## config.mk

```make
export PLATFORM = ihp-sg13g2
export DESIGN_NAME = hazard_stall_ctrl
export DESIGN_NICKNAME = d
export VERILOG_FILES = /design/src/rtl/hazard_stall_ctrl.sv
export SDC_FILE = /design/constraint.sdc
export NUM_CORES = 1
export LEC_CHECK = 0
export ABC_AREA = 1
export BUFFER_PORTS_ARGS = -buffer_cell sg13g2_buf_4
export CAP_MARGIN = 25
export CORE_UTILIZATION = 40
export CTS_CLUSTER_DIAMETER = 200
export DETAILED_ROUTE_END_ITERATION = 8
export PLACE_DENSITY = 0.7
export SLEW_MARGIN = 15
export SYNTH_ARGS = -nofsm -noshare
export SYNTH_HDL_FRONTEND = slang
export SYNTH_SLANG_ARGS = --single-unit
```

## constraint.sdc

```tcl
create_clock -name clk -period 1.1 [get_ports clk]
set_clock_uncertainty 0.05 [all_clocks]
set_input_delay 0.11 -clock clk [delete_from_list [all_inputs] [get_ports clk]]
set_output_delay 0.11 -clock clk [all_outputs]
set_load 0.02 [all_outputs]
```

## src/rtl/hazard_stall_ctrl.sv

```systemverilog
// hazard_stall_ctrl: stall/flush/bubble sequencer for the 5-stage RV32I pipeline
module hazard_stall_ctrl #(
  parameter int MEM_TIMEOUT  = 256,
  parameter int DRAIN_CYCLES = 2
) (
  input  logic       clk,
  input  logic       rstn,
  input  logic       id_valid,
  input  logic [6:0] id_opcode,
  input  logic [2:0] id_optype,
  input  logic [4:0] id_rs1,
  input  logic [4:0] id_rs2,
  input  logic [4:0] id_rd,
  input  logic       ex_redirect,
  input  logic       mem_req,
  input  logic       mem_ack,
  output logic       stall_if,
  output logic       stall_id,
  output logic       stall_ex,
  output logic       stall_mem,
  output logic       flush_id,
  output logic       bubble_ex,
  output logic       mem_timeout,
  output logic       busy
);
  localparam int WW = $clog2(MEM_TIMEOUT);
  localparam int CW = $clog2(DRAIN_CYCLES + 1);
  localparam logic [6:0] OP_LOAD = 7'b0000011;
  localparam logic [6:0] OP_SYS  = 7'b1110011;
  typedef enum logic [1:0] {RUN, MEMW, DRAIN} state_t;
  state_t state, state_n;
  logic [WW-1:0] wait_cnt, wait_cnt_n;
  logic [CW-1:0] drain_cnt, drain_cnt_n;
  logic drain_pend, drain_pend_n, to_hold, to_hold_n;
  logic ex_v, ex_ld;
  logic [4:0] ex_rd;
  logic wait_c, tmo, drain_act, drain_stall, sys, use1, use2, lu;
  logic s_if, s_ex, fl, bub;
  // to_hold masks a still-asserted mem_req after a timeout so the trap unit can take over
  always_comb begin
    wait_c = mem_req & ~mem_ack & ~to_hold;
    tmo = wait_c & (wait_cnt == WW'(MEM_TIMEOUT - 1));
    drain_act = (state == DRAIN) | ((state == MEMW) & drain_pend);
    sys = id_valid & (id_opcode == OP_SYS);
    drain_stall = drain_act ? (drain_cnt != '0) : sys;
    use1 = (id_optype != 3'd4) & (id_optype != 3'd5);
    use2 = (id_optype == 3'd0) | (id_optype == 3'd2) | (id_optype == 3'd3);
    lu = id_valid & ex_v & ex_ld & (ex_rd != '0) &
         ((use1 & (ex_rd == id_rs1)) | (use2 & (ex_rd == id_rs2)));
    s_ex = wait_c;
    fl = ~wait_c & ex_redirect;
    s_if = wait_c | (~ex_redirect & (drain_stall | lu));
    bub = fl | (~wait_c & ~ex_redirect & (drain_stall | lu));
  end
  always_comb begin
    state_n = RUN;
    drain_cnt_n = drain_cnt;
    drain_pend_n = 1'b0;
    wait_cnt_n = '0;
    to_hold_n = to_hold & mem_req & ~mem_ack;
    if (tmo) begin
      to_hold_n = 1'b1;
    end else if (wait_c) begin
      state_n = MEMW;
      drain_pend_n = drain_act;
      wait_cnt_n = wait_cnt + WW'(1);
    end else if (~ex_redirect & drain_stall) begin
      state_n = DRAIN;
      drain_cnt_n = drain_act ? drain_cnt - CW'(1) : CW'(DRAIN_CYCLES - 1);
    end
  end
  always_ff @(posedge clk or negedge rstn) begin
    if (!rstn) begin
      state <= RUN;
      wait_cnt <= '0;
      drain_cnt <= '0;
      drain_pend <= 1'b0;
      to_hold <= 1'b0;
      ex_v <= 1'b0;
      ex_ld <= 1'b0;
      ex_rd <= '0;
    end else begin
      state <= state_n;
      wait_cnt <= wait_cnt_n;
      drain_cnt <= drain_cnt_n;
      drain_pend <= drain_pend_n;
      to_hold <= to_hold_n;
      if (!s_ex) begin
        ex_v <= id_valid & ~bub & ~fl & (id_rd != '0);
        ex_ld <= id_opcode == OP_LOAD;
        ex_rd <= id_rd;
      end
    end
  end
  assign stall_if    = rstn & s_if;
  assign stall_id    = rstn & s_if;
  assign stall_ex    = rstn & s_ex;
  assign stall_mem   = rstn & s_ex;
  assign flush_id    = rstn & fl;
  assign bubble_ex   = rstn & bub;
  assign mem_timeout = rstn & tmo;
  assign busy        = rstn & (state != RUN);
endmodule

```

; ---- Word level (Yosys, flattened, before mapping)
; Index checks and enable logic that the tools add are counted.
[word_totals]
ff_bits = 21
inputBits = 31
out_inout_bits = 8
latchBits = 0
wordCells = 79
mem_bits_rw = 0
mem_count = 0
romBits = 0
[classes]
mux = 10
eq_ne = 11
n_bitwise = 42
reduce_logical = 6
add_sub_neg = 2
n_shift = 0
order_cmp = 0
multipliers = 0
div = 0
[op_table]
columns = operator, n
row1 = $and 1x1->1, 28
row2 = $mux 8, 2
row3 = $eq 5x5->1, 2
row4 = $reduce_bool 5->1, 2
row5 = $add 8x1->8 const B, 1
row6 = $eq 8x8->1 const B, 1
row7 = $mux 2, 4
row8 = $eq 7x2->1 const B, 1
row9 = $eq 7x7->1 const B, 1
row10 = $not 1->1, 7
row11 = $or 1x1->1, 7
row12 = $eq 3x2->1 const B, 2
row13 = $ne 3x3->1 const B, 2
row14 = $mux 1, 4
row15 = $reduce_bool 2->1, 2
row16 = $logic_not 3->1, 1
row17 = $reduce_and 3->1, 1
row18 = $eq 2x1->1 const B, 1
row19 = $eq 2x2->1 const B, 1
row20 = $sub 2x1->2 const B, 1

; ---- Longest topological paths before layout
; Gate-level depths: netlist of the first run.
[depth]
ltp_word = 13
ltp_mapped = 11
ltp_nobuf = 10

; ---- Least setup slack after synthesis of the first run
; OpenSTA, ideal clock, no wires.
[synth_timing]
path_type = reg-to-output
start = register ex_rd[3]
end = output port stall_if
arrival_time_ns = 0.879
path_slack_ns = 0.061
path_stages_with_launch = 11
path_cell_list = dfrbpq_1 > xnor2_1 > nand2_1 > nor2_1 > nand2_1 > nand2_1 > nand2_1 > nand2_1 > nand2_1 > nand2b_1 > buf_1
[synth_between]
elab_chain_cells = 8
[synth_lines]
columns = element, line
row1 = from (decl), 36  ; logic [4:0] ex_rd;
row2 = from (signal assigned), 91  ; ex_rd <= id_rd;
row3 = $eq 5x5->1, 49  ; ((use1 & (ex_rd == id_rs1)) | (use2 & (ex_rd == id_rs2)));
row4 = $and 1x1->1, 49
row5 = $or 1x1->1, 49
row6 = $and 1x1->1 (*), 48  ; lu = id_valid & ex_v & ex_ld & (ex_rd != '0) &
row7 = $or 1x1->1 (*), 52  ; s_if = wait_c | (~ex_redirect & (drain_stall | lu));
row8 = $and 1x1->1 (*), 52
row9 = $or 1x1->1 (*), 52
row10 = $and 1x1->1 (*), n/a
row11 = to (decl), 17  ; output logic stall_if,
; Every way passes the cells marked *; elsewhere a longest branch is shown, timed or not.

; ---- Final worst setup path of the first run
[layout_timing]
start = register ex_rd[1]
end = output port stall_id
[layout_between]
elab_chain_cells = 8
[layout_lines]
columns = element, line
row1 = $eq 5x5->1, 49
row2 = $and 1x1->1, 49
row3 = $or 1x1->1, 49
row4 = $and 1x1->1 (*), 48
row5 = $or 1x1->1 (*), 52
row6 = $and 1x1->1 (*), 52
row7 = $or 1x1->1 (*), 52
row8 = $and 1x1->1 (*), 96  ; assign stall_id = rstn & s_if;
row9 = to (decl), 18  ; output logic stall_id,
; Marked as above.

==> results of run 1 <==
-- worst max path at each step --
stage / end / slack [ns]
4_1_cts: stall_id / -0.13
5_1_grt: stall_id / -0.20
2_1_floorplan: stall_if / 0.06
3_5_place_dp: bubble_ex / 0.01
3_3_place_gp: bubble_ex / 0.01
6_report: stall_id / -0.12
-- final cells by class --
type / count / area, um2
Fill cell: 258 / 1840
Sequential cell: 21 / 1040
Multi-Input combinational cell: 100 / 1000
Timing Repair Buffer: 73 / 836
Inverter: 19 / 123
Clock buffer: 5 / 72.6
Clock inverter: 3 / 16.3
-- worst max-delay path, delay by kind of cell, from the launching register on --
kind / cells / cell delay (ns)
xor+xnor: 1 / 0.09
buf+inv: 1 / 0.09
flops: 1 / 0.21
simple gates: 8 / 0.48
-- through the flow --
stage                     util, %  instance area (um2)  setup TNS [ns]  hold slack (ns)
after floorplan                 -                 2120               0            0.131
after global placement       54.9                 2710               0            0.210
after detailed placement     54.9                 2710               0            0.211
after CTS                    61.4                 3030          -0.448           0.0316
after global routing         62.7                 3090           -1.11           0.0257
final                        62.7                 3090          -0.499           0.0390
-- routing by layer --
metal | up-vias | track usage, % | routed length, um
Metal1 | 626 | - | -
Metal2 | 522 | 15.8 | 2470
Metal3 | 18 | 9.50 | 2050
Metal4 | 0 | 0 | 76
Metal5 | - | 0 | 0
-- cells in the final DEF, fill, tap and decap left out --
master / synthesis / routed
o21ai_1: 2 / 2
inv_4: 2 / 3
a21oi_1: 9 / 8
dfrbpq_1: 21 / 14
nor3_2: 2 / 4
a21oi_2: 1 / 2
buf_8: 0 / 3
nand4_1: 2 / 2
nor2b_1: 3 / 3
nor2b_2: 4 / 4
nand2_2: 7 / 11
buf_1: 2 / 33
buf_2: 2 / 2
mux2_1: 3 / 3
inv_2: 0 / 2
xor2_1: 2 / 2
nor2_1: 23 / 19
xnor2_1: 5 / 5
nand2_1: 19 / 15
nand2b_2: 0 / 1
nor2_2: 1 / 5
inv_1: 17 / 17
dfrbpq_2: 0 / 7
nand3_1: 4 / 4
nor3_1: 12 / 10
buf_4: 0 / 40
-- registers in the layout (all words and copies together) (netlist names) --
| signal | count |
|---|---|
| wait_cnt | 8 |
| drain_pend | 1 |
| to_hold | 1 |
| state | 2 |
| drain_cnt | 2 |
| ex_rd | 5 |
| ex_ld | 1 |
| ex_v | 1 |
-- power breakdown --
group / internal (mW) / switching (mW)
Combinational: 0.115 / 0.0891
Sequential: 1.06 / 0.0148
Clock: 0.176 / 0.176
Total: 1.35 / 0.280
-- cell families (layout without fill, tap and decap cells) --
kind of cell	Yosys count	count (layout)	share of synthesized area, %
AO/OA/AOI/OAI	12	12	5.38
XOR/XNOR	7	7	4.78
buffers and inverters	23	100	6.92
flip-flops	21	21	48.4
multiplexers	3	3	2.56
AND/OR/NAND/NOR	78	78	31.9
-- repair_timing --
action / CTS / global route
gates resized for setup: 19 / 9
endpoints found under the setup margin: 4 / 9
pin swaps: 12 / 8
setup buffers: 23 / 6
hold buffers: 0 / 0
==> flow_metrics.tcl, run 1 <==
set metrics [dict create \
    crit_path_frequent_cell "nand2_2" \
    ys.warnings.count 1 \
    slew_headroom_pct 90.7 \
    synth_area_leaders "dfrbpq_1 (48%), nor2_1 (7.9%), nand2_1 (6.5%)" \
    worstHoldStart "ex_redirect" \
    drt.antenna.violating_nets 0 \
    grt_pass1_vias 1249 \
    gp_congestion 0.516 \
    arrival_ns 1.06 \
    required_ns 0.94 \
    wl_um 4600 \
    drv_fanout 0 \
    grt_pass1_wl_um 7630 \
    cp_slowest_stage_delay_ns 0.21 \
    design.die.area_mm2 0.0116 \
    yosysTopAreaCell "dfrbpq_1" \
    rsz0062_at_grt "true" \
    routed_via_density 5.28 \
    crit_fanout 3 \
    pin_count 39 \
    power_density_mw_per_mm2 527 \
    yosys.cell_types.count 22 \
    clkLatencyLatePin_ns 0.19 \
    r2r-end "wait_cnt[4]" \
    slew_violations 0 \
    vias 1166 \
    nWellTaps 0 \
    post-route-min-period_ns 1.22 \
    tightest_slew_ns 0.234 \
    maxCapViolCount 0 \
    grt_max_degree 9 \
    layout-drive-gt1-share_pct 38.0 \
    failed_checks "negative setup slack" \
    core_mm2 0.00493 \
    grt-ovfl-total 0 \
    htree_levels 2 \
    area_delta_synth_final_pct 45.6 \
    io_buffers 38 \
    ff2ff_setup_slack_ns -0.09 \
    fin_cells 221 \
    setup_slack_ns -0.117 \
    cts_buffers 5 \
    root_buffer "buf_4" \
    dp_hpwl_um 3500 \
    synth.most_common_cell "nor2_1" \
    antenna_found_initial 0 \
    worst_setup_path_start_kind "flop" \
    ir_drop_v 0.00462 \
    crit_slowest_cell "dfrbpq_2" \
    dp_cells 187 \
    antennaDiodeCount 0 \
    yosys_most_used_dff "dfrbpq_1" \
    dr.pass1.iters 4 \
    rr_worst_depth 13 \
    dieHeight_um 108 \
    crit_chain "xnor2_1 > nand2_1 > nor2_1 > nand2_1 > nand2_2 > nand2_2 > nand2_2 > nand2_2 > nand2b_2 > buf_8" \
    grt_usage_pct 6.13 \
    setup_viol 6 \
    avgSynthCellArea_um2 14.8 \
    holdPathStages 2 \
    critPathKind "flop to output pin" \
    drt_drc_violations_left 0 \
    r2r-start "wait_cnt[0]" \
    worstSetupEndpointType "output pin" \
    hold_path_end "state[1]" \
    tritoncts "built" \
    dp_slack_ns 0.00970 \
    clk_path_buf_depth 2 \
    max_freq_ghz 0.822 \
    period_share_pct 111 \
    synthesis.nets 175 \
    finalPower_mw 1.63 \
    min_path_type "primary input to flop" \
    initial_core_util_pct 43.1 \
    synth_top_area_share_pct 48.4 \
    finalHoldViolCount 0 \
    clk_pin_slew_ns 0.04 \
    drtIter0Drc 88 \
    fp-row-count 18 \
    wl_per_cell_um 20.8 \
    synth_common_cells "nor2_1 (23), dfrbpq_1 (21), nand2_1 (19)" \
    crit_start "ex_rd[1]" \
    ys_seq_area_share_pct 48.4 \
    layout.nets 251 \
    netlist_area_mm2 0.00212 \
    clock_sinks 21 \
    outcome "complete, but fails checks" \
    power_leakage_nw 137 \
    fp.dieW_um 108 \
    synth_cells 144 \
    ys_ff_latch 21 \
]
(Power assumes the default switching activity.)
==> inputs of run 2 (changes only) <==
--- a/config.mk
+++ b/config.mk
@@ -8,10 +8,12 @@
 export ABC_AREA = 1
 export BUFFER_PORTS_ARGS = -buffer_cell sg13g2_buf_4
 export CAP_MARGIN = 25
-export CORE_UTILIZATION = 40
+export CELL_PAD_IN_SITES_DETAIL_PLACEMENT = 1
+export CELL_PAD_IN_SITES_GLOBAL_PLACEMENT = 2
+export CORE_UTILIZATION = 32
 export CTS_CLUSTER_DIAMETER = 200
 export DETAILED_ROUTE_END_ITERATION = 8
-export PLACE_DENSITY = 0.7
+export PLACE_DENSITY_LB_ADDON = 0.1
 export SLEW_MARGIN = 15
 export SYNTH_ARGS = -nofsm -noshare
 export SYNTH_HDL_FRONTEND = slang
==> run 2 against run 1 <==
  * The run still ends with negative setup slack unresolved
  * Final area is 4.0% higher
  * Sequential power about the same
  * Worst setup slack improved by 0.015 ns
  * Core utilization fell by 13 points
  * Maximum frequency grew 1.3%
  * Largest power group unchanged
  * Register-to-register slack improved by 0.02 ns
==> flow_metrics.tcl, run 2 (same netlist as run 1, synthesis figures left out) <==
set metrics [dict create \
    outcome "complete, but fails checks" \
    failed_checks "negative setup slack" \
    ir_drop_v 0.00172 \
    io_buffers 38 \
    required_ns 0.94 \
    finalHoldViolCount 0 \
    dp_hpwl_um 3890 \
    design_area_mm2 0.00322 \
    dp_cells 188 \
    drt.antenna.violating_nets 0 \
    wl_metal3_um 2040 \
    grtUsagemetal2_pct 15.3 \
    final_cell_mix "buf_1 (43), buf_4 (42), nor2_1 (18)" \
    cp_top_family "simple AND/OR/NAND/NOR gates" \
    layout.nets 262 \
    dr.pass1.iters 4 \
    clk_path_buf_depth 2 \
    multiInputGateArea_mm2 0.00105 \
    grt_pass1_wl_um 8210 \
    setup_viol 6 \
    crit_chain "xnor2_1 > nand2_1 > nor2_2 > nand2_2 > nand2_2 > nand2_2 > nand2_2 > nor2_2 > nor2_2 > buf_4" \
    metal3_usage_pct 7.72 \
    drv_fanout 0 \
    ff2ff_setup_slack_ns -0.07 \
    htree_levels 2 \
    fp.dieW_um 116 \
    largest_reg_flops 8 \
    min_path_type "primary input to asynchronous set/reset pin" \
    fin_cells 232 \
    worstSetupEndpointType "output pin" \
    grt_pass1_vias 1272 \
    path_buf_inv 1 \
    layout-drive-gt1-share_pct 40.9 \
    grt.busiest_layer "Metal2" \
    regArea_mm2 0.00104 \
    area_delta_synth_final_pct 51.4 \
    period_share_pct 109 \
    cts_buffers 5 \
    top_regs "wait_cnt (8), ex_rd (5)" \
    cp_slowest_stage_delay_ns 0.21 \
    design.die.area_mm2 0.0136 \
    regMostFlops "wait_cnt" \
    root_buffer "buf_4" \
    max_freq_ghz 0.832 \
    tightest_slew_ns 0.230 \
    arrival_ns 1.04 \
    initial_core_util_pct 33.0 \
    gp_congestion 0.506 \
    grt_max_degree 9 \
    post-route-min-period_ns 1.20 \
    grt-ovfl-total 0 \
    slew_headroom_pct 90.8 \
    power_leakage_nw 199 \
    clkLatencyLatePin_ns 0.19 \
    maxCapViolCount 0 \
    fillers 469 \
    critPathKind "flop to output pin" \
    crit_slowest_cell "dfrbpq_2" \
    crit_path_frequent_cell "nand2_2" \
    core_mm2 0.00644 \
    worst_setup_path_start_kind "flop" \
    wl_um 5340 \
    final_common_cell "buf_1" \
    slew_violations 0 \
    tritoncts "built" \
    nWellTaps 0 \
    fin_tns_setup_ns -0.444 \
    grt_usage_pct 5.49 \
    dpl_cell_area_mm2 0.00272 \
    dieHeight_um 116 \
    pin_count 39 \
    wl_per_cell_um 23.0 \
    drtIter0Drc 21 \
    vias 1159 \
    routed_via_density 5.00 \
    antenna_found_initial 0 \
    power_density_mw_per_mm2 515 \
    metal4_usage_pct 0 \
    crit_fanout 4 \
    fp-row-count 21 \
    rsz0062_at_grt "true" \
    drt_drc_violations_left 0 \
    clock_sinks 21 \
    wl_metal4_um 44 \
    antennaDiodeCount 0 \
    clk_pin_slew_ns 0.04 \
    setup_slack_ns -0.101 \
    metal2_length_um 3250 \
]
==> run 2: changes by cell type in the layout (fill, tap and decap cells not counted), moves of 2 or more <==
cell,previous run,this run
a21oi_1,8,6
nor3_2,4,6
nand2_2,11,15
a21oi_2,2,4
nor3_1,10,8
buf_1,33,43
buf_4,40,42
nand2_1,15,11
==> run 2: final timing paths <==
| kind | endpoint | cells past startpoint | startpoint |
|---|---|---|---|
| max | bubble_ex | 10 | ex_rd[3] |
| min in group clk | ex_rd[1] | 3 | id_rd[1] |
| min reg2reg | drain_cnt[1] | 2 | drain_cnt[1] |
| max in group asynchronous | wait_cnt[5] | 3 | rstn |
| min | to_hold | 1 | rstn |
| max reg2reg | wait_cnt[3] | 12 | wait_cnt[1] |
==> run 2: area by class of cell <==
type / instances / share of cell area [%]
clock buffers: 5 / 2.26
clock inverters: 3 / 0.508
inverters: 19 / 3.89
multi-input cells: 100 / 32.5
flip-flops and latches: 21 / 32.4
repair buffers: 84 / 28.4
==> run 2: report_power, final <==
| group | switching (mW) | total [mW] | internal (mW) |
|---|---|---|---|
| Sequential | 0.0144 | 1.07 | 1.06 |
| Clock | 0.188 | 0.364 | 0.176 |
| Combinational | 0.102 | 0.221 | 0.119 |
| Total | 0.304 | 1.66 | 1.35 |
==> run 2: worst register-to-register path, stage delays in order, from the launching register on <==
cell and delay [ns]:
dfrbpq_1 0.20, nand2_2 0.06, nor2b_2 0.07, buf_1 0.08, buf_1 0.07, buf_1 0.07, buf_1 0.07, buf_1 0.07
buf_1 0.07, buf_1 0.07, buf_2 0.08, nor2_2 0.03, nor3_2 0.08
==> run 2: repair_timing <==
item                                   4_1_cts  5_1_grt
setup buffers                               25       24
endpoints found under the hold margin        0        0
resized for setup                           19       18
setup endpoints to repair                    4        9
hold buffers                                 0        0
pin swaps                                    7       15
gates cloned                                 0        0
==> run 2: metrics by stage <==
step           setup WS [ns]  total power, mW  util, %  hold WS, ns
2_1_floorplan         0.0611             1.16        -        0.131
3_3_place_gp        -0.00750             1.26     42.3        0.215
3_5_place_dp         0.00616             1.27     42.3        0.215
4_1_cts               -0.142             1.65     47.6       0.0294
5_1_grt               -0.215             1.73     50.0       0.0290
6_report              -0.101             1.66     50.0       0.0460
==> run 2: layer usage <==
metal   vias up  part of all wire (%)
Metal1      648                     -
Metal2      505                    61
Metal3        6                    38
Metal4        0                  0.82
Metal5        -                     0
==> inputs of run 3 (changes only) <==
--- a/config.mk
+++ b/config.mk
@@ -10,6 +10,7 @@
 export CAP_MARGIN = 25
 export CELL_PAD_IN_SITES_DETAIL_PLACEMENT = 1
 export CELL_PAD_IN_SITES_GLOBAL_PLACEMENT = 2
+export CORE_ASPECT_RATIO = 0.6
 export CORE_UTILIZATION = 32
 export CTS_CLUSTER_DIAMETER = 200
 export DETAILED_ROUTE_END_ITERATION = 8
==> run 3 against run 2 <==
  * Critical path depth unchanged
  * The run still ends with negative setup slack unresolved
  * Sequential share of layout area rose by 1.5 points
  * Largest cell class is now registers
  * Sequential cell count stayed put
==> flow_metrics.tcl, run 3 (same netlist as run 1, synthesis figures left out) <==
set metrics [dict create \
    outcome "complete, but fails checks" \
    failed_checks "negative setup slack" \
    clk_path_buf_depth 2 \
    wl_per_cell_um 24.4 \
    dieHeight_um 98.1 \
    crit_fanout 4 \
    htree_levels 2 \
    slew_headroom_pct 90.8 \
    tritoncts "built" \
    top_regs "wait_cnt (8), ex_rd (5)" \
    root_buffer "buf_4" \
    required_ns 0.94 \
    dpl_cell_area_mm2 0.00275 \
    design.die.area_mm2 0.0138 \
    critPathKind "flop to output pin" \
    initial_core_util_pct 33.6 \
    io_buffers 38 \
    clkLatencyLatePin_ns 0.19 \
    gp_congestion 0.573 \
    layout-drive-gt1-share_pct 40.6 \
    largest_reg_flops 8 \
    period_share_pct 111 \
    power_density_mw_per_mm2 533 \
    drtIter0Drc 31 \
    tightest_slew_ns 0.230 \
    worstHoldStart "ex_redirect" \
    holdPathStages 2 \
    core_mm2 0.00633 \
    dr.pass1.iters 2 \
    r2r-start "state[1]" \
    min_path_type "primary input to flop" \
    dp_hpwl_um 4130 \
    grt_pass1_vias 1338 \
    hold_path_end "state[1]" \
    grt-ovfl-total 0 \
    slew_violations 0 \
    fp-row-count 16 \
    vias 1120 \
    clock_sinks 21 \
    setup_slack_ns -0.122 \
    fin_tns_setup_ns -0.450 \
    pin_count 39 \
    max_freq_ghz 0.818 \
    antenna_found_initial 0 \
    ir_drop_v 0.00321 \
    rr_worst_depth 10 \
    worstSetupEndpointType "output pin" \
    layout.nets 242 \
    routed_via_density 5.28 \
    final_common_cell "buf_4" \
    grt_max_degree 9 \
    design_area_mm2 0.00307 \
    finalPower_mw 1.64 \
    arrival_ns 1.06 \
    antennaDiodeCount 0 \
    cts_buffers 5 \
    clk_pin_slew_ns 0.05 \
    regMostFlops "wait_cnt" \
    rsz0062_at_grt "true" \
    grt_usage_pct 5.56 \
    area_delta_synth_final_pct 44.3 \
    drv_fanout 0 \
    fp.dieW_um 140 \
    wl_um 5170 \
    ff2ff_setup_slack_ns 0.03 \
    fin_cells 212 \
    grt_pass1_wl_um 8320 \
    r2r-end "drain_cnt[0]" \
    nWellTaps 0 \
    maxCapViolCount 0 \
    worst_setup_path_start_kind "flop" \
    setup_viol 4 \
    utilization_pct 48.5 \
    final_cell_mix "buf_4 (40), buf_1 (23), inv_1 (18), nor2_1 (18), dfrbpq_1 (15)" \
    dp_cells 190 \
    drt.antenna.violating_nets 0 \
    drt_drc_violations_left 0 \
    power_leakage_nw 206 \
    finalHoldViolCount 0 \
    post-route-min-period_ns 1.22 \
]
run 3: cell count changes in the layout (fill, tap and decap cells not counted), moves of 2 or more:
cell	delta
buf_8	+3
a21oi_2	-2
nand2_2	-3
buf_4	-2
inv_1	+2
a21oi_1	+2
buf_1	-20
nand2_1	+3
run 3: area by class of cell:
class,instances,area (um2)
Sequential cell,21,1040
Timing Repair Buffer,64,802
Clock inverter,3,16.3
Clock buffer,5,72.6
Fill cell,439,3260
Inverter,19,118
Multi-Input combinational cell,100,1020
run 3: worst max-delay path: stages, from the launching register on:
cell	delay (ns)
dfrbpq_2	0.22
xnor2_1	0.10
nand2_1	0.07
nor2_2	0.07
nand2_1	0.07
nand2_2	0.04
nand2_2	0.06
nand2_2	0.05
nand2_2	0.05
nand2b_2	0.06
buf_8	0.09
run 3: what timing repair did:
item                                    CTS  global route
resized for setup                        13            17
endpoints found under the setup margin    4            15
setup buffers                            23             6
pin swaps                                 5             7
hold buffers                              0             0
run 3: routing by layer:
| metal | up-vias | routed length (um) | GRT usage, % |
|---|---|---|---|
| Metal1 | 609 | - | - |
| Metal4 | 0 | 4 | 0 |
| Metal2 | 507 | 2710 | 13.1 |
| Metal5 | - | 0 | 0 |
| Metal3 | 4 | 2450 | 9.56 |
run 3: worst max path at each step:
stage,start,to,slack (ns),cells past startpoint
2_1_floorplan,ex_rd[3],stall_if,0.06,10
3_3_place_gp,ex_rd[1],stall_id,-0.04,11
3_5_place_dp,ex_rd[1],stall_if,-0.05,11
4_1_cts,ex_rd[0],stall_if,-0.15,10
5_1_grt,state[0],stall_id,-0.22,10
6_report,ex_rd[3],stall_if,-0.12,10
run 3: power by group:
group          internal, mW  switching (mW)
clock                 0.176           0.176
combinational         0.116          0.0947
sequential             1.06          0.0163
total                  1.35           0.287
run 3: per-stage QoR:
| step | hold WS, ns | worst slack [ns] |
|---|---|---|
| floorplan | 0.131 | 0.0611 |
| global placement | 0.211 | -0.0362 |
| global route | 0.0322 | -0.224 |
| finish | 0.0464 | -0.122 |
| detailed placement | 0.228 | -0.0455 |
| CTS | 0.0361 | -0.151 |
